Note: the PDK is modified. The flow below ran on IHP SG13G2 with a modified .lib file, in which the cells' delays, pin capacitances and power were randomly rescaled. The results are therefore not those of the original IHP SG13G2. The other PDK files (.lef, .gds, wire RC) are unchanged.

[src/rtl/ov7670_capture_if.sv]
// Frame-buffer write port driven by the OV7670 capture stage.
interface ov7670_capture_if #(
  parameter int unsigned ADDR_W = 17
);
  logic              wr_en;
  logic [ADDR_W-1:0] wr_addr;
  logic [11:0]       wr_data;

  modport master (output wr_en, wr_addr, wr_data);
  modport slave  (input  wr_en, wr_addr, wr_data);
endinterface

[src/rtl/ov7670_capture.sv]
// OV7670 DVP capture: RGB565 byte pairs in, RGB444 pixel writes with linear addresses out.
// Runs entirely on the camera pixel clock.
module ov7670_capture #(
  parameter int unsigned H_ACTIVE    = 320,
  parameter int unsigned V_ACTIVE    = 240,
  parameter int unsigned ADDR_W      = 17,
  parameter int unsigned SKIP_FRAMES = 2
) (
  input  logic             i_pixel_clk,
  input  logic             i_reset_n,
  input  logic             i_capture_en,
  input  logic             i_cam_vsync,
  input  logic             i_cam_href,
  input  logic [7:0]       i_cam_d,
  ov7670_capture_if.master o_wr,
  output logic             o_frame_start,
  output logic             o_frame_done,
  output logic             o_frame_err,
  output logic             o_busy
);

  localparam int unsigned XW = $clog2(H_ACTIVE + 1);
  localparam int unsigned YW = $clog2(V_ACTIVE + 1);
  localparam int unsigned SW = (SKIP_FRAMES > 0) ? $clog2(SKIP_FRAMES + 1) : 1;
  localparam logic [XW-1:0] XMax = XW'(H_ACTIVE);
  localparam logic [YW-1:0] YMax = YW'(V_ACTIVE);

  typedef enum logic [1:0] {StWaitFrame, StLineWait, StByteHi, StByteLo} state_e;

  state_e            r_state;
  logic              r_vs_q, r_vs_qq, r_hr_q;
  logic [7:0]        r_d_q;
  logic [6:0]        r_hi;          // {R[3:0], G[5:3]} of the pending high byte
  logic [SW-1:0]     r_skip_cnt;
  logic [XW-1:0]     r_x;
  logic [YW-1:0]     r_y;
  logic [ADDR_W-1:0] r_addr_cnt;
  logic              r_wr_en;
  logic [ADDR_W-1:0] r_wr_addr;
  logic [11:0]       r_wr_data;
  logic              r_frame_start, r_frame_done, r_frame_err, r_busy;

  logic              w_frame_start, w_frame_end;
  logic              w_line_short, w_x_room, w_y_room;
  logic [YW-1:0]     w_y_next;
  logic [11:0]       w_pix;

  // Register the camera inputs once; a second vsync stage gives the edge detector.
  always_ff @(posedge i_pixel_clk) begin
    if (!i_reset_n) begin
      r_vs_q  <= 1'b0;
      r_vs_qq <= 1'b0;
      r_hr_q  <= 1'b0;
      r_d_q   <= 8'h00;
    end else begin
      r_vs_q  <= i_cam_vsync;
      r_vs_qq <= r_vs_q;
      r_hr_q  <= i_cam_href;
      r_d_q   <= i_cam_d;
    end
  end

  assign w_frame_start = r_vs_qq & ~r_vs_q;
  assign w_frame_end   = ~r_vs_qq & r_vs_q;
  assign w_line_short  = (r_x != XMax);
  assign w_x_room      = (r_x < XMax);
  assign w_y_room      = (r_y < YMax);
  assign w_y_next      = (r_y == YMax) ? r_y : r_y + 1'b1;
  // R = hi[7:4], G = {hi[2:0], lo[7]}, B = lo[4:1]
  assign w_pix         = {r_hi, r_d_q[7], r_d_q[4:1]};

  // Frame/line/pixel sequencing; every output is registered here.
  always_ff @(posedge i_pixel_clk) begin
    if (!i_reset_n) begin
      r_state       <= StWaitFrame;
      r_skip_cnt    <= SW'(SKIP_FRAMES);
      r_hi          <= '0;
      r_x           <= '0;
      r_y           <= '0;
      r_addr_cnt    <= '0;
      r_wr_en       <= 1'b0;
      r_wr_addr     <= '0;
      r_wr_data     <= '0;
      r_frame_start <= 1'b0;
      r_frame_done  <= 1'b0;
      r_frame_err   <= 1'b0;
      r_busy        <= 1'b0;
    end else begin
      r_wr_en       <= 1'b0;
      r_frame_start <= 1'b0;
      r_frame_done  <= 1'b0;
      if (r_state != StWaitFrame && w_frame_end) begin
        // Frame end wins over a byte arriving in the same cycle; a half pixel is dropped.
        r_frame_done <= 1'b1;
        if (r_y != YMax) r_frame_err <= 1'b1;
        r_busy  <= 1'b0;
        r_state <= StWaitFrame;
      end else begin
        unique case (r_state)
          StWaitFrame: begin
            if (w_frame_start) begin
              if (r_skip_cnt != '0) begin
                r_skip_cnt <= r_skip_cnt - 1'b1;
              end else if (i_capture_en) begin
                r_frame_start <= 1'b1;
                r_frame_err   <= 1'b0;
                r_x           <= '0;
                r_y           <= '0;
                r_addr_cnt    <= '0;
                r_busy        <= 1'b1;
                r_state       <= StLineWait;
              end
            end
          end
          StLineWait: begin
            // Lines with no bytes never leave this state, so they are not counted.
            if (r_hr_q) begin
              r_hi    <= {r_d_q[7:4], r_d_q[2:0]};
              r_state <= StByteLo;
            end
          end
          StByteHi: begin
            if (r_hr_q) begin
              r_hi    <= {r_d_q[7:4], r_d_q[2:0]};
              r_state <= StByteLo;
            end else begin
              if (w_line_short) r_frame_err <= 1'b1;
              r_x     <= '0;
              r_y     <= w_y_next;
              r_state <= StLineWait;
            end
          end
          StByteLo: begin
            if (r_hr_q) begin
              r_state <= StByteHi;
              if (w_x_room) r_x <= r_x + 1'b1;
              if (w_x_room && w_y_room) begin
                r_wr_en    <= 1'b1;
                r_wr_addr  <= r_addr_cnt;
                r_wr_data  <= w_pix;
                r_addr_cnt <= r_addr_cnt + 1'b1;
              end else begin
                r_frame_err <= 1'b1;
              end
            end else begin
              // Odd byte count: the dangling high byte is discarded.
              r_frame_err <= 1'b1;
              r_x         <= '0;
              r_y         <= w_y_next;
              r_state     <= StLineWait;
            end
          end
          default: r_state <= StWaitFrame;
        endcase
      end
    end
  end

  assign o_wr.wr_en    = r_wr_en;
  assign o_wr.wr_addr  = r_wr_addr;
  assign o_wr.wr_data  = r_wr_data;
  assign o_frame_start = r_frame_start;
  assign o_frame_done  = r_frame_done;
  assign o_frame_err   = r_frame_err;
  assign o_busy        = r_busy;

endmodule

[src/flat_wrapper.sv]
// flat-port wrapper written by rule: the top's interface ports become plain ports
module ov7670_capture_flat 
#(
  parameter int unsigned H_ACTIVE    = 320,
  parameter int unsigned V_ACTIVE    = 240,
  parameter int unsigned ADDR_W      = 17,
  parameter int unsigned SKIP_FRAMES = 2
)
  (i_pixel_clk, i_reset_n, i_capture_en, i_cam_vsync, i_cam_href, i_cam_d, o_frame_start, o_frame_done, o_frame_err, o_busy, o_wr_wr_en, o_wr_wr_addr, o_wr_wr_data);
  ov7670_capture_if #(.ADDR_W(ADDR_W)) o_wr_i ();
  input  logic i_pixel_clk;
  input  logic i_reset_n;
  input  logic i_capture_en;
  input  logic i_cam_vsync;
  input  logic i_cam_href;
  input  logic [7:0] i_cam_d;
  output logic o_frame_start;
  output logic o_frame_done;
  output logic o_frame_err;
  output logic o_busy;
  output wire logic [$bits(o_wr_i.wr_en)-1:0] o_wr_wr_en;
  output wire logic [$bits(o_wr_i.wr_addr)-1:0] o_wr_wr_addr;
  output wire logic [$bits(o_wr_i.wr_data)-1:0] o_wr_wr_data;
  assign o_wr_wr_en = o_wr_i.wr_en;
  assign o_wr_wr_addr = o_wr_i.wr_addr;
  assign o_wr_wr_data = o_wr_i.wr_data;
  ov7670_capture #(.H_ACTIVE(H_ACTIVE), .V_ACTIVE(V_ACTIVE), .ADDR_W(ADDR_W), .SKIP_FRAMES(SKIP_FRAMES)) u_core (.i_pixel_clk(i_pixel_clk), .i_reset_n(i_reset_n), .i_capture_en(i_capture_en), .i_cam_vsync(i_cam_vsync), .i_cam_href(i_cam_href), .i_cam_d(i_cam_d), .o_wr(o_wr_i), .o_frame_start(o_frame_start), .o_frame_done(o_frame_done), .o_frame_err(o_frame_err), .o_busy(o_busy));
endmodule
[config.mk]
export PLATFORM = ihp-sg13g2
export DESIGN_NAME = ov7670_capture_flat
export DESIGN_NICKNAME = d
export VERILOG_FILES = /design/src/rtl/ov7670_capture_if.sv /design/src/rtl/ov7670_capture.sv /design/src/flat_wrapper.sv
export SDC_FILE = /design/constraint.sdc
export NUM_CORES = 1
export LEC_CHECK = 0
export BUFFER_PORTS_ARGS = -buffer_cell sg13g2_buf_4
export CAP_MARGIN = 5
export CORE_ASPECT_RATIO = 0.5
export CORE_MARGIN = 24
export CORE_UTILIZATION = 50
export CTS_BUF_LIST = sg13g2_buf_8
export CTS_CLUSTER_SIZE = 6
export DETAILED_ROUTE_END_ITERATION = 10
export LIB_FILES = /design/modified/sg13g2_stdcell_typ_1p20V_25C.lib
export PLACE_DENSITY = 0.76
export REMOVE_ABC_BUFFERS = 1
export SYNTH_ARGS = -nofsm -noshare
export SYNTH_HDL_FRONTEND = slang
export SYNTH_SLANG_ARGS = --single-unit
[constraint.sdc]
create_clock -name i_pixel_clk -period 3.1 [get_ports i_pixel_clk]
set_clock_uncertainty 0.1 [all_clocks]
set_input_delay 0.31 -clock i_pixel_clk [delete_from_list [all_inputs] [get_ports i_pixel_clk]]
set_output_delay 0.31 -clock i_pixel_clk [all_outputs]
set_load 0.005 [all_outputs]
[ihp-sg13g2_excerpts/config.mk]
# Excerpt of ihp-sg13g2/config.mk
# A value set with ?= is a default, which the design's own settings replace.
export DONT_USE_CELLS += \
sg13g2_lgcp_1 \
sg13g2_sighold \
sg13g2_slgcp_1 \
sg13g2_dfrbp_2
export IO_PLACER_V ?= Metal2
export IO_PLACER_H ?= Metal3
export CORE_MARGIN ?= 17.5
export PLACE_DENSITY ?= 0.65
export MIN_ROUTING_LAYER    ?= Metal2
export MAX_ROUTING_LAYER    ?= Metal5
[ihp-sg13g2_excerpts/tech.lef]
# Excerpt of ihp-sg13g2/lef/sg13g2_tech.lef
LAYER Metal2
  TYPE ROUTING ;
  DIRECTION VERTICAL ;
  PITCH 0.48 ;
  WIDTH 0.20 ;
END Metal2
LAYER Metal3
  TYPE ROUTING ;
  DIRECTION HORIZONTAL ;
  PITCH 0.42 ;
  WIDTH 0.20 ;
END Metal3
LAYER Metal4
  TYPE ROUTING ;
  DIRECTION VERTICAL ;
  PITCH 0.48 ;
  WIDTH 0.20 ;
END Metal4
LAYER Metal5
  TYPE ROUTING ;
  DIRECTION HORIZONTAL ;
  PITCH 0.42 ;
  WIDTH 0.20 ;
END Metal5
# Excerpt of ihp-sg13g2/lef/sg13g2_stdcell.lef
SITE CoreSite
  CLASS CORE ;
  SIZE 0.48 BY 3.78 ;
END CoreSite
[ihp-sg13g2_excerpts/setRC.tcl]
# Excerpt of ihp-sg13g2/setRC.tcl
# Resistance in kohm and capacitance in pF, per um of wire. Final timing uses extracted values instead.
set_layer_rc -layer Metal2 -resistance 2.53519E-03 -capacitance 1.69121E-04
set_layer_rc -layer Metal3 -resistance 1.54329E-03 -capacitance 1.82832E-04
set_layer_rc -layer Metal4 -resistance 6.31424E-04 -capacitance 1.66454E-04
set_layer_rc -layer Metal5 -resistance 6.84051E-04 -capacitance 8.57431E-05
set_wire_rc -signal -resistance 2.07259E-03 -capacitance 1.73072E-04
set_wire_rc -clock -resistance 2.48603E-03 -capacitance 1.44812E-04
[ihp-sg13g2_excerpts/modified/cells.lib]
/* Modified .lib (not the original IHP SG13G2 values) */
/* Excerpt of the modified library that the flow read. It holds, for a selection of cell families,
   the type with the most total area after synthesis of the first run. Some cells of the worst setup
   path after synthesis of the first run are included. Delay tables are given for some arcs of that
   path, cut to the rows and columns near its slews and loads. Of an arc's conditions, only those
   that set its delay on the path are kept. Further tables are examples, with their first few index
   points only. Everything else is left out. */
/* /design/modified/sg13g2_stdcell_typ_1p20V_25C.lib (modified) */
library (sg13g2_stdcell_typ_1p20V_25C) {
  delay_model : table_lookup;
  capacitive_load_unit (1,pf);
  leakage_power_unit : "1pW";
  time_unit : "1ns";
  voltage_unit : "1V";
  nom_voltage : 1.2;
  power_lut_template (POWER_7x7ds1) {
    variable_1 : input_transition_time;
    variable_2 : total_output_net_capacitance;
  }
  lu_table_template (TIMING_DELAY_7x7ds1) {
    variable_1 : input_net_transition;
    variable_2 : total_output_net_capacitance;
  }
  power_lut_template (passive_POWER_7x1ds1) {
    variable_1 : input_transition_time;
  }
  cell (sg13g2_a21oi_1) {
    area : 9.072;
    cell_leakage_power : 165.992;
    pin (Y) {
      direction : "output";
      function : "!((A1*A2)+B1)";
      internal_power () {
        related_pin : "B1";
        rise_power (POWER_7x7ds1) {
          index_1 ("0.0186, 0.0966, 0.174");
          index_2 ("0.001, 0.0234, 0.039");
          values ( \
            "0.00381427, 0.0045753, 0.00450509", \
            "0.00371317, 0.00415202, 0.00423371", \
            "0.00397509, 0.00402182, 0.00412302" \
          );
        }
      }
    }
    pin (A1) {
      direction : "input";
      capacitance : 0.00313448;
    }
    pin (A2) {
      direction : "input";
      capacitance : 0.00317147;
    }
    pin (B1) {
      direction : "input";
      capacitance : 0.00299342;
    }
  }
  cell (sg13g2_a21oi_2) {
    area : 14.5152;
    pin (Y) {
      direction : "output";
      function : "!((A1*A2)+B1)";
      timing () {
        related_pin : "A2";
        timing_sense : negative_unate;
        timing_type : combinational;
        cell_rise (TIMING_DELAY_7x7ds1) {
          index_1 ("0.0186, 0.0966");
          index_2 ("0.001, 0.0468");
          values ( \
            "0.0586447, 0.213581", \
            "0.0903309, 0.251684" \
          );
        }
      }
    }
    pin (A1) {
      direction : "input";
      capacitance : 0.00604556;
    }
    pin (A2) {
      direction : "input";
      capacitance : 0.00632349;
    }
    pin (B1) {
      direction : "input";
      capacitance : 0.00586571;
    }
  }
  cell (sg13g2_and2_1) {
    area : 9.072;
    cell_leakage_power : 155.499;
    pin (X) {
      direction : "output";
      function : "(A*B)";
    }
    pin (A) {
      direction : "input";
      capacitance : 0.00200862;
    }
    pin (B) {
      direction : "input";
      capacitance : 0.00200353;
    }
  }
  cell (sg13g2_and4_1) {
    area : 14.5152;
    pin (X) {
      direction : "output";
      function : "(A*B*C*D)";
      timing () {
        related_pin : "C";
        timing_sense : positive_unate;
        timing_type : combinational;
        cell_rise (TIMING_DELAY_7x7ds1) {
          index_1 ("0.0186, 0.0966");
          index_2 ("0.001, 0.0234");
          values ( \
            "0.142461, 0.229837", \
            "0.172184, 0.259863" \
          );
        }
      }
    }
    pin (A) {
      direction : "input";
      capacitance : 0.00187212;
    }
    pin (B) {
      direction : "input";
      capacitance : 0.00197167;
    }
    pin (C) {
      direction : "input";
      capacitance : 0.00196804;
    }
    pin (D) {
      direction : "input";
      capacitance : 0.00197433;
    }
  }
  cell (sg13g2_buf_1) {
    area : 7.2576;
    cell_leakage_power : 141.206;
    pin (X) {
      direction : "output";
      function : "A";
    }
    pin (A) {
      direction : "input";
      capacitance : 0.002535;
    }
  }
  cell (sg13g2_buf_2) {
    area : 9.072;
    pin (X) {
      direction : "output";
      function : "A";
      timing () {
        related_pin : "A";
        timing_sense : positive_unate;
        timing_type : combinational;
        cell_fall (TIMING_DELAY_7x7ds1) {
          index_1 ("0.0186, 0.0966");
          index_2 ("0.001, 0.0468");
          values ( \
            "0.040902, 0.0821206", \
            "0.0652102, 0.1073" \
          );
        }
      }
    }
    pin (A) {
      direction : "input";
      capacitance : 0.00293357;
    }
  }
  cell (sg13g2_dfrbpq_1) {
    area : 48.9888;
    cell_leakage_power : 857.667;
    pin (Q) {
      direction : "output";
      function : "IQ";
      timing () {
        related_pin : "CLK";
        timing_sense : non_unate;
        timing_type : rising_edge;
        cell_rise (TIMING_DELAY_7x7ds1) {
          index_1 ("0.0186, 0.0966");
          index_2 ("0.001, 0.0234");
          values ( \
            "0.106292, 0.150658", \
            "0.13184, 0.176597" \
          );
        }
      }
    }
    pin (CLK) {
      direction : "input";
      capacitance : 0.0026035;
      internal_power () {
        rise_power (passive_POWER_7x1ds1) {
          index_1 ("0.0186, 0.0966");
          values ( \
            "0.0118201, 0.0114067" \
          );
        }
      }
    }
    pin (D) {
      direction : "input";
      capacitance : 0.00133444;
    }
    pin (RESET_B) {
      direction : "input";
      capacitance : 0.00478146;
    }
    ff (IQ,IQN) {
      clear : "RESET_B'";
      clocked_on : "CLK";
      next_state : "D";
    }
  }
  cell (sg13g2_inv_1) {
    area : 5.4432;
    cell_leakage_power : 79.384;
    pin (Y) {
      direction : "output";
      function : "!(A)";
      timing () {
        related_pin : "A";
        timing_sense : negative_unate;
        timing_type : combinational;
        cell_rise (TIMING_DELAY_7x7ds1) {
          index_1 ("0.0186, 0.0966, 0.174");
          index_2 ("0.001, 0.0234");
          values ( \
            "0.0160405, 0.0662196", \
            "0.0310701, 0.0993556", \
            "0.0385783, 0.125603" \
          );
        }
      }
    }
    pin (A) {
      direction : "input";
      capacitance : 0.00283878;
    }
  }
  cell (sg13g2_mux2_1) {
    area : 18.144;
    cell_leakage_power : 251.266;
    pin (X) {
      direction : "output";
      function : "(!S*A0)+(S*A1)";
      timing () {
        related_pin : "S";
        timing_sense : negative_unate;
        timing_type : combinational;
        when : "(A0 * !A1)";
        cell_fall (TIMING_DELAY_7x7ds1) {
          index_1 ("0.0186, 0.0966");
          index_2 ("0.001, 0.0234");
          values ( \
            "0.126132, 0.186262", \
            "0.156513, 0.216577" \
          );
        }
      }
    }
    pin (A0) {
      direction : "input";
      capacitance : 0.00291958;
    }
    pin (A1) {
      direction : "input";
      capacitance : 0.00302884;
    }
    pin (S) {
      direction : "input";
      capacitance : 0.00530283;
    }
  }
  cell (sg13g2_nand2_1) {
    area : 7.2576;
    cell_leakage_power : 156.804;
    pin (Y) {
      direction : "output";
      function : "!(A*B)";
      internal_power () {
        related_pin : "B";
        rise_power (POWER_7x7ds1) {
          index_1 ("0.0186, 0.0966, 0.174");
          index_2 ("0.001, 0.0234, 0.039");
          values ( \
            "0.00230178, 0.00247588, 0.00244675", \
            "0.00212177, 0.00231524, 0.00232138", \
            "0.00225905, 0.00224248, 0.00228626" \
          );
        }
      }
    }
    pin (A) {
      direction : "input";
      capacitance : 0.0024819;
    }
    pin (B) {
      direction : "input";
      capacitance : 0.00256118;
    }
  }
  cell (sg13g2_nand2b_1) {
    area : 9.072;
    pin (Y) {
      direction : "output";
      function : "!(!A_N*B)";
      timing () {
        related_pin : "B";
        timing_sense : negative_unate;
        timing_type : combinational;
        cell_fall (TIMING_DELAY_7x7ds1) {
          index_1 ("0.0186, 0.0966");
          index_2 ("0.001, 0.0234, 0.039");
          values ( \
            "0.0352055, 0.123231, 0.18271", \
            "0.0568873, 0.156208, 0.216548" \
          );
        }
      }
    }
    pin (A_N) {
      direction : "input";
      capacitance : 0.00192827;
    }
    pin (B) {
      direction : "input";
      capacitance : 0.00260182;
    }
  }
  cell (sg13g2_nor2_1) {
    area : 7.2576;
    cell_leakage_power : 106.971;
    pin (Y) {
      direction : "output";
      function : "!(A+B)";
      timing () {
        related_pin : "A";
        timing_sense : negative_unate;
        timing_type : combinational;
        cell_rise (TIMING_DELAY_7x7ds1) {
          index_1 ("0.0186, 0.0966, 0.174");
          index_2 ("0.001, 0.0234");
          values ( \
            "0.0339778, 0.140063", \
            "0.0531446, 0.165272", \
            "0.0635591, 0.187269" \
          );
        }
      }
    }
    pin (A) {
      direction : "input";
      capacitance : 0.00294946;
    }
    pin (B) {
      direction : "input";
      capacitance : 0.00283149;
    }
  }
  cell (sg13g2_o21ai_1) {
    area : 9.072;
    cell_leakage_power : 164.632;
    pin (Y) {
      direction : "output";
      function : "!((A1+A2)*B1)";
      timing () {
        related_pin : "A1";
        timing_sense : negative_unate;
        timing_type : combinational;
        cell_rise (TIMING_DELAY_7x7ds1) {
          index_1 ("0.0186, 0.0966, 0.174");
          index_2 ("0.001, 0.0234, 0.039");
          values ( \
            "0.0608258, 0.203501, 0.301195", \
            "0.086767, 0.232989, 0.330942", \
            "0.103634, 0.258226, 0.356537" \
          );
        }
      }
    }
    pin (A1) {
      direction : "input";
      capacitance : 0.00313554;
    }
    pin (A2) {
      direction : "input";
      capacitance : 0.00310676;
    }
    pin (B1) {
      direction : "input";
      capacitance : 0.00298496;
    }
  }
  cell (sg13g2_or3_1) {
    area : 12.7008;
    cell_leakage_power : 199.954;
    pin (X) {
      direction : "output";
      function : "(A+B+C)";
    }
    pin (A) {
      direction : "input";
      capacitance : 0.0022051;
    }
    pin (B) {
      direction : "input";
      capacitance : 0.00214849;
    }
    pin (C) {
      direction : "input";
      capacitance : 0.00204262;
    }
  }
  cell (sg13g2_or4_1) {
    area : 14.5152;
    pin (X) {
      direction : "output";
      function : "(A+B+C+D)";
      timing () {
        related_pin : "D";
        timing_sense : positive_unate;
        timing_type : combinational;
        cell_fall (TIMING_DELAY_7x7ds1) {
          index_1 ("0.0186, 0.0966");
          index_2 ("0.001, 0.0234");
          values ( \
            "0.166046, 0.268378", \
            "0.19656, 0.299309" \
          );
        }
      }
    }
    pin (A) {
      direction : "input";
      capacitance : 0.00219967;
    }
    pin (B) {
      direction : "input";
      capacitance : 0.00212258;
    }
    pin (C) {
      direction : "input";
      capacitance : 0.00209473;
    }
    pin (D) {
      direction : "input";
      capacitance : 0.00202495;
    }
  }
  cell (sg13g2_tiehi) {
    area : 7.2576;
    cell_leakage_power : 67.9373;
    pin (L_HI) {
      direction : "output";
      function : "1";
    }
  }
  cell (sg13g2_xor2_1) {
    area : 14.5152;
    cell_leakage_power : 397.357;
    pin (X) {
      direction : "output";
      function : "(A^B)";
      timing () {
        related_pin : "A";
        timing_sense : non_unate;
        timing_type : combinational;
        cell_rise (TIMING_DELAY_7x7ds1) {
          index_1 ("0.0186, 0.0966, 0.174");
          index_2 ("0.001, 0.0234");
          values ( \
            "0.0516791, 0.167787", \
            "0.0768588, 0.196915", \
            "0.092268, 0.221434" \
          );
        }
      }
    }
    pin (A) {
      direction : "input";
      capacitance : 0.00666451;
    }
    pin (B) {
      direction : "input";
      capacitance : 0.00595731;
    }
  }
}
Results with the modified .lib:
## Cells and area after synthesis of the first run, for the excerpt's cell types

Instances and area:

| cell | number | area of all instances (sq um) |
|---|---|---|
| dfrbpq_1 | 90 | 4409.0 |
| nand2_1 | 66 | 479.0 |
| a21oi_1 | 49 | 444.5 |
| nor2_1 | 35 | 254.0 |
| and2_1 | 24 | 217.7 |
| o21ai_1 | 21 | 190.5 |
| xor2_1 | 13 | 188.7 |
| and4_1 | 12 | 174.2 |
| buf_1 | 24 | 174.2 |
| mux2_1 | 9 | 163.3 |
| nand2b_1 | 9 | 81.6 |
| or3_1 | 4 | 50.8 |
| inv_1 | 8 | 43.5 |
| a21oi_2 | 2 | 29.0 |
| or4_1 | 2 | 29.0 |
| buf_2 | 2 | 18.1 |
| tiehi | 1 | 7.3 |
| types not in the excerpt (14) | 60 | 669.5 |
| all cells | 431 | 7624.1 |

## Cell delays on the worst setup path before layout of the first run

Ideal clock, no wire load.

| launch | value |
|---|---|
| kind | input -> register |
| arrival at the input port | 0.3100 ns |

Arc by arc:

| cell | pins | transitions | input slew (ns) | load capacitance (pF) | cell delay (ns) |
|---|---|---|---|---|---|
| nand2b_1 | B -> Y | rise -> fall | 0.0000 | 0.0071 | 0.0534 |
| or4_1 | D -> X | fall -> fall | 0.0518 | 0.0029 | 0.1877 |
| buf_2 | A -> X | fall -> fall | 0.0493 | 0.0201 | 0.0678 |
| a21oi_2 | A2 -> Y | fall -> rise | 0.0296 | 0.0047 | 0.0756 |
| and4_1 | C -> X | rise -> rise | 0.0655 | 0.0054 | 0.1773 |
| mux2_1 | S -> X | rise -> fall | 0.0506 | 0.0013 | 0.1395 |

| at the end point | value |
|---|---|
| data arrival time | 1.0113 ns |
| data required time | 2.9180 ns |
| setup slack | 1.9067 ns |

Results with the modified .lib:
==> flow_summary_export.csv, run 1 <==
group,metric,value,unit
synth,synth_seq_cells,90,
clocking,insertion_delay,0.15,ns
clocking,cts_resized,0,
clocking,clk_pin_slew,0.02,ns
timing,setup_viol,0,
worst_setup_path,crit_required,3.07,ns
timing,maxSlewViolCount,0,
synth,ys_seq_area_share,57.8,%
placed_design,io_buffers,46,
worst_setup_path,path_max_fanout,8,
floorplan,num_rows,22,
layout,final-seq-area,4410,um2
worst_setup_path,r2r-start,"u_core.r_state[0]$_SDFFE_PP0P_",
clocking,cts_tree,"built",
timing,worst_pin_slew,0.491,ns
placed_design,dp_hpwl,9.36,mm
global_routing,grt-busiest-layer,"Metal2",
clocking,clkSinkCount,90,
timing,rsz0062_at_grt,"false",
floorplan,core-area,14500,um2
synth,yosys.area_share.simple,24.2,%
clocking,cts_root_buf,"buf_8",
worst_setup_path,worst-setup-path-type,"reg2reg",
floorplan,dieArea,30100,um2
placed_design,placed_cells,565,
layout,layout-drive-gt1-share,11.4,%
global_routing,use_metal4,0,%
global_routing,grt_max_degree,17,
detailed_routing,finalWirelength,12.3,mm
global_routing,grt_overflow_total,0,
synth,synthCells,431,
floorplan,die_y,135,um
worst_setup_path,cp-start-kind,"register",
clocking,holdBufCountCts,0,
min_path,hp-class,"reg2reg",
synth,netlist.top_cell.by_area,"dfrbpq_1",
status,failed_checks,"max-fanout violations",
worst_setup_path,arrival,1.50,ns
power_and_ir_drop,p_per_area,288,nW/um2
timing,hold_viol_final,0,
timing,timing.hold.ws,0.114,ns
layout,layout.cells.non_filler,588,
detailed_routing,antenna_left,0,
layout,final_nets,597,
global_routing,grt_usage,5.79,%
power_and_ir_drop,p_int,0.00237,W
worst_setup_path,reg2reg_depth,8,
worst_setup_path,r2r_end,"u_core.r_addr_cnt[11]$_SDFFE_PN0P_",
floorplan,ios,47,
power_and_ir_drop,comb_power_share,1.9,%
clocking,htree_levels,4,
worst_setup_path,ff2ff_setup_slack,1.57,ns
clocking,postCtsSetupBuffers,0,
global_routing,grt_pass1_vias,3286,
power_and_ir_drop,p_leak,468,nW
min_path,hp-start,"u_core.r_d_q[3]$_SDFF_PN0_",
placed_design,place.gp.congestion,0.448,
synth,synth_most_common_cell,"dfrbpq_1",
synth,synth_comb_area_leader,"simple AND/OR/NAND/NOR gates",
status,status,"finished, violations left",
detailed_routing,vias,3133,
power_and_ir_drop,max-vdd-ir-drop,3.45,mV
global_routing,grt_pass1_wl,20.1,mm
worst_setup_path,crit_path_end_kind,"register",
layout,fillers,732,
power_and_ir_drop,power_frac_clock,35.1,%
synth,synth_compound_area_share,9.07,%
global_routing,grt_use_metal2,14.6,%
clocking,cts_buffer_depth,2,
layout,diodes,0,
power_and_ir_drop,p_seq_share,63.0,%
synth,synth_area_per_cell,17.7,um2
flow_run,max_cap_violations,0,
power_and_ir_drop,switchingPower,0.000321,W
timing,drv_fanout,1,
synth,yosys_warnings,1,
detailed_routing,first_iter_violations,205,
min_path,min_path_cells,2,
timing,fin_setup_tns,0,ns
synth,muxShareOfSynthArea,2.14,%
global_routing,antenna_found_initial,0,
synth,synth_cell_types,31,
floorplan,die_w,223,um
synth,synth_xor_area_share,3.24,%
power_and_ir_drop,p_sw_share,11.9,%
detailed_routing,avgRoutedWirePerCell,20.9,um
timing,post-route-period-util,49.2,%
synth,synth_commonest_cells,"90 x dfrbpq_1, 66 x nand2_1, 49 x a21oi_1",
floorplan,initial_core_util,52.6,%
floorplan,nWellTaps,0,
detailed_routing,dr.pass1.iters,4,
synth,synthTopCellsByArea,"dfrbpq_1 58%, nand2_1 6.3%, a21oi_1 5.8%",
synth,yosysTopAreaCellShare,57.8,%
synth,netlist_area,7620,um2
detailed_routing,vias_per_cell,5.33,
min_path,hold_end,"u_core.o_wr.wr_data[2]$_SDFFE_PN0P_",
clocking,numCtsBuffers,17,
detailed_routing,drcViolationCount,0,
synth,ys.flop_type,"dfrbpq_1",
timing,maxSlewHeadroom,80.4,%
timing,max_freq,655,MHz
layout,area_growth,22.6,%
layout,multi_input_area,2940,um2
global_routing,use_metal3,9.22,%
layout,finalCoreUtilization,64.5,%
timing,layout_min_cycle_time,1.53,ns
[placed cells by master (no fill, tap or decap), drive strengths merged, types with 9 or more instances in the layout]
master / n
nand3: 14
tiehi: 90
a21oi: 51
nand4: 13
buf: 90
dfrbpq: 90
mux2: 9
and4: 12
nand2b: 9
nand2: 66
o21ai: 21
xor2: 13
inv: 14
and2: 24
nor2: 35
[state kept, by name (all words and copies together) (netlist names), 2 cells and up]
signal               cells
u_core.r_d_q             8
u_core.r_hi              7
u_core.r_addr_cnt       17
u_core.r_skip_cnt        2
u_core.o_wr.wr_addr     17
u_core.r_x               9
u_core.r_state           2
u_core.o_wr.wr_data     12
u_core.r_y               8
[worst max-delay path by stage]
stage                                   startpoint                                  to  slack, ns  cells after the start
finish              u_core.r_state[0]$_SDFFE_PP0P_  u_core.r_addr_cnt[11]$_SDFFE_PN0P_       1.57                      8
global route        u_core.r_state[0]$_SDFFE_PP0P_  u_core.r_addr_cnt[11]$_SDFFE_PN0P_       1.44                      8
global placement    u_core.r_state[0]$_SDFFE_PP0P_  u_core.r_addr_cnt[11]$_SDFFE_PN0P_       1.65                      8
CTS                 u_core.r_state[0]$_SDFFE_PP0P_  u_core.r_addr_cnt[11]$_SDFFE_PN0P_       1.58                      8
floorplan           u_core.r_state[0]$_SDFFE_PP0P_  u_core.r_addr_cnt[15]$_SDFFE_PN0P_       1.38                      5
detailed placement  u_core.r_state[0]$_SDFFE_PP0P_  u_core.r_addr_cnt[11]$_SDFFE_PN0P_       1.58                      8
[cell type report]
| class | count | area share [%] |
|---|---|---|
| Clock buffer | 17 | 4.29 |
| Sequential cell | 90 | 47.2 |
| Timing Repair Buffer | 73 | 9.24 |
| Clock inverter | 6 | 0.349 |
| Tie cell | 90 | 6.99 |
| Multi-Input combinational cell | 304 | 31.5 |
| Inverter | 8 | 0.466 |
[logic make-up (layout without fill, tap and decap cells)]
family                 after synthesis  after routing
AO/OA/AOI/OAI                       74             74
XOR/XNOR                            17             17
buffers and inverters               36            104
flip-flops                          90             90
multiplexers                         9              9
other                                1             90
AND/OR/NAND/NOR                    204            204
[per-stage QoR]
stage | area, um2 | worst slack, ns | power [W]
floorplan | 8050 | 1.38 | 0.00173
global placement | 8910 | 1.65 | 0.00176
detailed placement | 8910 | 1.58 | 0.00176
CTS | 9350 | 1.58 | 0.00271
global route | 9350 | 1.44 | 0.00276
finish | 9350 | 1.57 | 0.00269
[power groups by stage]
stage	clock [W]	combinational (W)	sequential (W)
floorplan	0	0.0000251	0.00171
global placement	0	0.0000504	0.00171
detailed placement	0	0.0000505	0.00171
CTS	0.000958	0.0000507	0.00170
global route	0.00100	0.0000585	0.00170
finish	0.000944	0.0000518	0.00170
[worst max-delay path, stage by stage (launching register included)]
cell and delay [ns]:
dfrbpq_1 0.17, and3_1 0.23, and4_1 0.32, buf_1 0.13, buf_1 0.11, buf_1 0.10, nand4_1 0.13, xor2_1 0.11
nor2_1 0.05
[per-layer routing]
layer / share of wire, % / vias up / wire, um
Metal3: 42 / 41 / 5150
Metal5: 0 / - / 0
Metal4: 1.2 / 0 / 148
Metal1: - / 1763 / -
Metal2: 57 / 1329 / 7000
Note: power is estimated with default switching activity, not from simulation.
==> inputs of run 2 (changes only) <==
--- a/config.mk
+++ b/config.mk
@@ -5,6 +5,7 @@
 export SDC_FILE = /design/constraint.sdc
 export NUM_CORES = 1
 export LEC_CHECK = 0
+export ABC_AREA = 1
 export BUFFER_PORTS_ARGS = -buffer_cell sg13g2_buf_4
 export CAP_MARGIN = 5
 export CORE_ASPECT_RATIO = 0.5
@@ -14,7 +15,7 @@
 export CTS_CLUSTER_SIZE = 6
 export DETAILED_ROUTE_END_ITERATION = 10
 export LIB_FILES = /design/modified/sg13g2_stdcell_typ_1p20V_25C.lib
-export PLACE_DENSITY = 0.76
+export PLACE_DENSITY = 0.79
 export REMOVE_ABC_BUFFERS = 1
 export SYNTH_ARGS = -nofsm -noshare
 export SYNTH_HDL_FRONTEND = slang
==> constraint.sdc (replaced) <==
create_clock -name i_pixel_clk -period 1.4 [get_ports i_pixel_clk]
set_clock_uncertainty 0.1 [all_clocks]
set_input_delay 0.14 -clock i_pixel_clk [delete_from_list [all_inputs] [get_ports i_pixel_clk]]
set_output_delay 0.14 -clock i_pixel_clk [all_outputs]
set_load 0.005 [all_outputs]
Results with the modified .lib:
==> run 2 against run 1 <==
Compared with the run above:
- sequential power rose by 120%
- largest power group unchanged
- clock power up 120%
- cell area decreased by 1.6%
- global-route usage about the same
- synthesized cell count grew 0.46%
- the run still ends with max-fanout violations unresolved
- critical endpoint is now u_core.o_wr.wr_addr[3]$_SDFFE_PN0P_
- via count fell by 0.38%
- final cell count is 3.6% higher
- synthesized area shrank 5.2%
- core utilization is 3.7 points higher
- hold slack worse by 0.049 ns
- worst setup slack got worse by 1.4 ns
- register-to-register slack got worse by 1.4 ns
==> flow_summary_export.csv, run 2 <==
group,metric,value,unit
worst_setup_path,arrival,1.22,ns
clocking,cts_buffer_depth,2,
synth,netlist.top_cell.by_area,"dfrbpq_1",
detailed_routing,wl_metal2,6.72,mm
floorplan,die_w,218,um
clocking,postCtsSetupBuffers,0,
timing,drv_fanout,1,
global_routing,grt_pass1_wl,19.2,mm
layout,area_growth,27.3,%
detailed_routing,vias_per_cell,5.12,
synth,netlist_area,7230,um2
power_and_ir_drop,p_leak,410,nW
detailed_routing,dr_wl_metal4,126,um
synth,ys.flop_type,"dfrbpq_1",
synth,synth_area_per_cell,16.7,um2
flow_run,max_cap_violations,0,
synth,synth_most_common_cell,"dfrbpq_1",
placed_design,placed_cells,576,
detailed_routing,first_iter_violations,172,
global_routing,grt_max_degree,17,
layout,diodes,0,
clocking,insertion_delay,0.15,ns
placed_design,dp_hpwl,9.32,mm
clocking,cts_tree,"built",
power_and_ir_drop,switchingPower,0.000712,W
floorplan,die_y,133,um
synth,synth_cell_types,26,
synth,synth_seq_cells,90,
placed_design,pre_cts_ws,0.175,ns
layout,final_nets,618,
worst_setup_path,cp-start-kind,"register",
global_routing,grt_overflow_total,0,
timing,hold_viol_final,0,
timing,rsz0062_at_grt,"false",
power_and_ir_drop,max-vdd-ir-drop,5.10,mV
layout,layout.cells.non_filler,609,
clocking,cts_root_buf,"buf_8",
detailed_routing,finalWirelength,11.8,mm
floorplan,nWellTaps,0,
timing,fin_setup_tns,0,ns
power_and_ir_drop,p_int,0.00528,W
synth,synthTopCellsByArea,"dfrbpq_1 61%, a21oi_1 7.0%, o21ai_1 6.0%",
clocking,numCtsBuffers,17,
layout,layout_common_cells,"90 x dfrbpq_1, 90 x tiehi, 66 x inv_1, 56 x a21oi_1, 48 x o21ai_1",
synth,synthCells,433,
detailed_routing,route.metal3.wl,5.00,mm
timing,maxSlewHeadroom,89.1,%
synth,ys_seq_area_share,61.0,%
floorplan,core-area,13500,um2
detailed_routing,drcViolationCount,0,
timing,maxSlewViolCount,0,
floorplan,dieArea,29000,um2
status,status,"finished, violations left",
detailed_routing,vias,3121,
power_and_ir_drop,comb_power_share,2.6,%
layout,layout-drive-gt1-share,14.4,%
timing,layout_min_cycle_time,1.25,ns
worst_setup_path,path_max_fanout,8,
clocking,clkSinkCount,90,
detailed_routing,antenna_left,0,
synth,synth_commonest_cells,"90 x dfrbpq_1, 60 x inv_1, 56 x a21oi_1",
timing,timing.hold.ws,0.0655,ns
placed_design,place.gp.congestion,0.494,
floorplan,initial_core_util,53.6,%
detailed_routing,dr.pass1.iters,4,
floorplan,ios,47,
power_and_ir_drop,power_frac_clock,34.7,%
worst_setup_path,crit_path_end_kind,"register",
power_and_ir_drop,p_sw_share,11.9,%
global_routing,grt_pass1_vias,3193,
timing,setup_viol,0,
clocking,clk_pin_slew,0.02,ns
timing,fin_ws,0.149,ns
min_path,hp-class,"in2reg",
status,failed_checks,"max-fanout violations",
worst_setup_path,crit_required,1.37,ns
synth,yosys_warnings,1,
synth,yosysTopAreaCellShare,61.0,%
detailed_routing,avgRoutedWirePerCell,19.4,um
global_routing,antenna_found_initial,0,
placed_design,io_buffers,46,
clocking,htree_levels,4,
floorplan,num_rows,21,
timing,post-route-period-util,89.3,%
power_and_ir_drop,p_per_area,652,nW/um2
power_and_ir_drop,p_seq_share,62.7,%
worst_setup_path,worst-setup-path-type,"reg2reg",
global_routing,grt_usage,5.74,%
timing,max_freq,800,MHz
timing,worst_pin_slew,0.274,ns
[run 2: area by class of cell]
| class | instances | area, um2 |
|---|---|---|
| sequential | 90 | 4410 |
| fill | 638 | 4290 |
| multi-input combinational | 257 | 2300 |
| timing repair buffer | 83 | 1040 |
| tie | 90 | 653 |
| clock buffer | 17 | 401 |
| inverter | 66 | 374 |
| clock inverter | 6 | 32.7 |
[run 2: power by group through the flow]
stage | registers (W) | clock network, W | logic (W)
6_report | 0.00376 | 0.00208 | 0.000155
5_1_grt | 0.00376 | 0.00221 | 0.000171
4_1_cts | 0.00376 | 0.00211 | 0.000147
3_5_place_dp | 0.00378 | 0 | 0.000122
3_3_place_gp | 0.00378 | 0 | 0.000121
2_1_floorplan | 0.00378 | 0 | 0.0000632
[run 2: path summary, 6_finish.rpt]
check                                  from  slack [ns]  cells after the start                                   to
max          u_core.r_state[1]$_SDFFE_PP0P_        0.15                     12  u_core.o_wr.wr_addr[3]$_SDFFE_PN0P_
min                               i_reset_n        0.07                      3       u_core.r_state[1]$_SDFFE_PP0P_
max reg2reg  u_core.r_state[1]$_SDFFE_PP0P_        0.15                     12  u_core.o_wr.wr_addr[3]$_SDFFE_PN0P_
min reg2reg      u_core.r_y[3]$_SDFFE_PN0P_        0.11                      2           u_core.r_y[3]$_SDFFE_PN0P_
[run 2: logic make-up (layout without fill, tap and decap cells)]
logic type             Yosys count  in the layout  share of synthesized area, %
other                            1             90                         0.100
XOR/XNOR                         1              1                         0.201
flip-flops                      90             90                          61.0
AND/OR/NAND/NOR                151            151                          18.2
buffers and inverters           85            172                          7.20
AO/OA/AOI/OAI                  105            105                          13.3
[run 2: metrics by stage]
| step | total power [W] | instance area, um2 | utilization (%) |
|---|---|---|---|
| after floorplan | 0.00385 | 7730 | - |
| after global placement | 0.00390 | 8600 | 63.8 |
| after detailed placement | 0.00391 | 8600 | 63.8 |
| after CTS | 0.00602 | 9180 | 68.1 |
| after global routing | 0.00615 | 9200 | 68.2 |
| final | 0.00600 | 9200 | 68.2 |
[run 2: repair_timing]
item / 4_1_cts / 5_1_grt
setup endpoints to repair: 0 / 2
endpoints found under the hold margin: 9 / 1
gates resized for setup: 0 / 1
hold buffers: 9 / 1
[run 2: worst max-delay path, cell delays in order (launching register included)]
cell and delay (ns):
dfrbpq_1 0.13, inv_2 0.03, nor2_2 0.06, inv_2 0.03, nor2_2 0.10, inv_2 0.05
nor2_2 0.04, nand3_1 0.14, buf_1 0.12, buf_1 0.10, buf_1 0.10, o21ai_1 0.10
a21oi_1 0.05
[run 2: metal layers]
| metal | part of all wire, % | track usage (%) | vias to the layer above |
|---|---|---|---|
| Metal5 | 0 | 0 | - |
| Metal3 | 42 | 8.77 | 28 |
| Metal4 | 1.1 | 0 | 0 |
| Metal2 | 57 | 14.9 | 1349 |
| Metal1 | - | - | 1744 |
==> inputs of run 3 (changes only) <==
--- a/config.mk
+++ b/config.mk
@@ -11,7 +11,7 @@
 export CORE_ASPECT_RATIO = 0.5
 export CORE_MARGIN = 24
 export CORE_UTILIZATION = 50
-export CTS_BUF_LIST = sg13g2_buf_8
+export CTS_BUF_LIST = sg13g2_buf_4
 export CTS_CLUSTER_SIZE = 6
 export DETAILED_ROUTE_END_ITERATION = 10
 export LIB_FILES = /design/modified/sg13g2_stdcell_typ_1p20V_25C.lib
Results with the modified .lib:
==> run 3 against run 2 <==
Compared with the run above:
- the flow still finishes with violations (max-fanout violations)
- non-clock buffer count unchanged
- register-to-register slack about the same
- critical path type unchanged
- global-route usage about the same
- first-iteration DRC count down 11%
- clock power down 39%
==> flow_summary_export.csv, run 3 (synthesis results as in run 2) <==
group,metric,value,unit
worst_setup_path,crit_required,1.40,ns
layout,layout-drive-gt1-share,14.4,%
clocking,numCtsBuffers,17,
global_routing,grt_max_degree,17,
floorplan,nWellTaps,0,
clocking,clkSinkCount,90,
placed_design,place_area,8600,um2
detailed_routing,vias,3128,
timing,max_freq,794,MHz
worst_setup_path,crit_path_end_kind,"register",
floorplan,ios,47,
layout,layout_common_cells,"90 x dfrbpq_1, 90 x tiehi, 66 x inv_1, 64 x buf_4, 56 x a21oi_1",
clocking,htree_levels,4,
worst_setup_path,worst-setup-path-type,"reg2reg",
timing,timing.hold.ws,0.0301,ns
global_routing,grt_pass1_wl,19.4,mm
floorplan,core-area,13500,um2
power_and_ir_drop,p_leak,414,nW
power_and_ir_drop,p_per_area,572,nW/um2
status,failed_checks,"max-fanout violations",
detailed_routing,dr.pass1.iters,4,
placed_design,pre_cts_ws,0.175,ns
flow_run,max_cap_violations,0,
timing,worst_pin_slew,0.264,ns
floorplan,initial_core_util,53.6,%
layout,area_growth,25.2,%
floorplan,die_w,218,um
global_routing,grt_pass1_vias,3212,
layout,diodes,0,
status,status,"finished, violations left",
clocking,cts_buffer_depth,2,
worst_setup_path,path_max_fanout,8,
timing,post-route-period-util,90.0,%
detailed_routing,finalWirelength,12.0,mm
timing,layout_min_cycle_time,1.26,ns
layout,finalCoreUtilization,67.1,%
layout,stdcell_area,9050,um2
floorplan,dieArea,29000,um2
placed_design,io_buffers,46,
global_routing,grt_overflow_total,0,
detailed_routing,drcViolationCount,0,
detailed_routing,first_iter_violations,153,
global_routing,grt_usage,5.78,%
detailed_routing,antenna_left,0,
layout,final_nets,618,
timing,maxSlewHeadroom,89.5,%
timing,maxSlewViolCount,0,
floorplan,num_rows,21,
power_and_ir_drop,max-vdd-ir-drop,7.47,mV
timing,setup_viol,0,
placed_design,dp_hpwl,9.32,mm
clocking,insertion_delay,0.19,ns
clocking,cts_tree,"built",
worst_setup_path,cp-start-kind,"register",
clocking,cts_root_buf,"buf_4",
timing,drv_fanout,1,
timing,rsz0062_at_grt,"false",
timing,fin_setup_tns,0,ns
timing,hold_viol_final,0,
clocking,clk_pin_slew,0.03,ns
min_path,hp-class,"in2reg",
placed_design,place.gp.congestion,0.494,
worst_setup_path,arrival,1.26,ns
detailed_routing,vias_per_cell,5.14,
timing,fin_ws,0.141,ns
global_routing,antenna_found_initial,0,
detailed_routing,avgRoutedWirePerCell,19.6,um
floorplan,die_y,133,um
-- run 3: cell count changes in the layout (fill, tap and decap cells not counted) --
cell and delta:
buf_8 -17, buf_4 +17
-- run 3: per-stage QoR --
stage	std cells	total power [W]
finish	609	0.00518
CTS	609	0.00521
floorplan	503	0.00385
global route	609	0.00532
global placement	576	0.00390
detailed placement	576	0.00391
-- run 3: layer usage --
metal | routed length (um) | up-vias | part of all wire, % | GRT usage [%]
Metal2 | 6710 | 1331 | 56 | 15.0
Metal4 | 324 | 4 | 2.7 | 0.0460
Metal3 | 4890 | 55 | 41 | 8.79
Metal5 | 40 | - | 0.33 | 0
Metal1 | - | 1738 | - | -
-- run 3: worst max-delay path, stage by stage (launching register included) --
cell	delay (ns)
dfrbpq_1	0.13
inv_2	0.03
nor2_2	0.05
inv_2	0.03
nor2_2	0.10
inv_2	0.05
nor2_2	0.04
nand3_1	0.14
buf_1	0.12
buf_1	0.10
buf_1	0.10
o21ai_1	0.10
a21oi_1	0.06
-- run 3: area by class of cell --
cell class,instances,area [um2]
Tie cell,90,653
Fill cell,652,4440
Clock inverter,6,32.7
Inverter,66,374
Timing Repair Buffer,83,1040
Clock buffer,17,247
Multi-Input combinational cell,257,2300
Sequential cell,90,4410
-- run 3: timing repair --
| item | in CTS | in global routing |
|---|---|---|
| setup buffers | 0 | 0 |
| resized for setup | 0 | 1 |
| hold endpoints to repair | 10 | 0 |
| setup endpoints to repair | 0 | 3 |
| hold buffers | 10 | 0 |
-- run 3: path summary, 6_finish.rpt --
path	slack (ns)	cells after the start	endpoint	start
worst max register to register	0.14	12	u_core.o_wr.wr_addr[3]$_SDFFE_PN0P_	u_core.r_state[1]$_SDFFE_PP0P_
worst min-delay path	0.03	3	u_core.r_state[1]$_SDFFE_PP0P_	i_reset_n
worst min register to register	0.11	2	u_core.r_addr_cnt[8]$_SDFFE_PN0P_	u_core.r_addr_cnt[8]$_SDFFE_PN0P_
worst max-delay path	0.14	12	u_core.o_wr.wr_addr[3]$_SDFFE_PN0P_	u_core.r_state[1]$_SDFFE_PP0P_
-- run 3: report_power, final --
group	switching, W	internal, W
registers	0.00000745	0.00374
clock network	0.000536	0.000734
logic	0.0000750	0.0000807
total	0.000619	0.00456
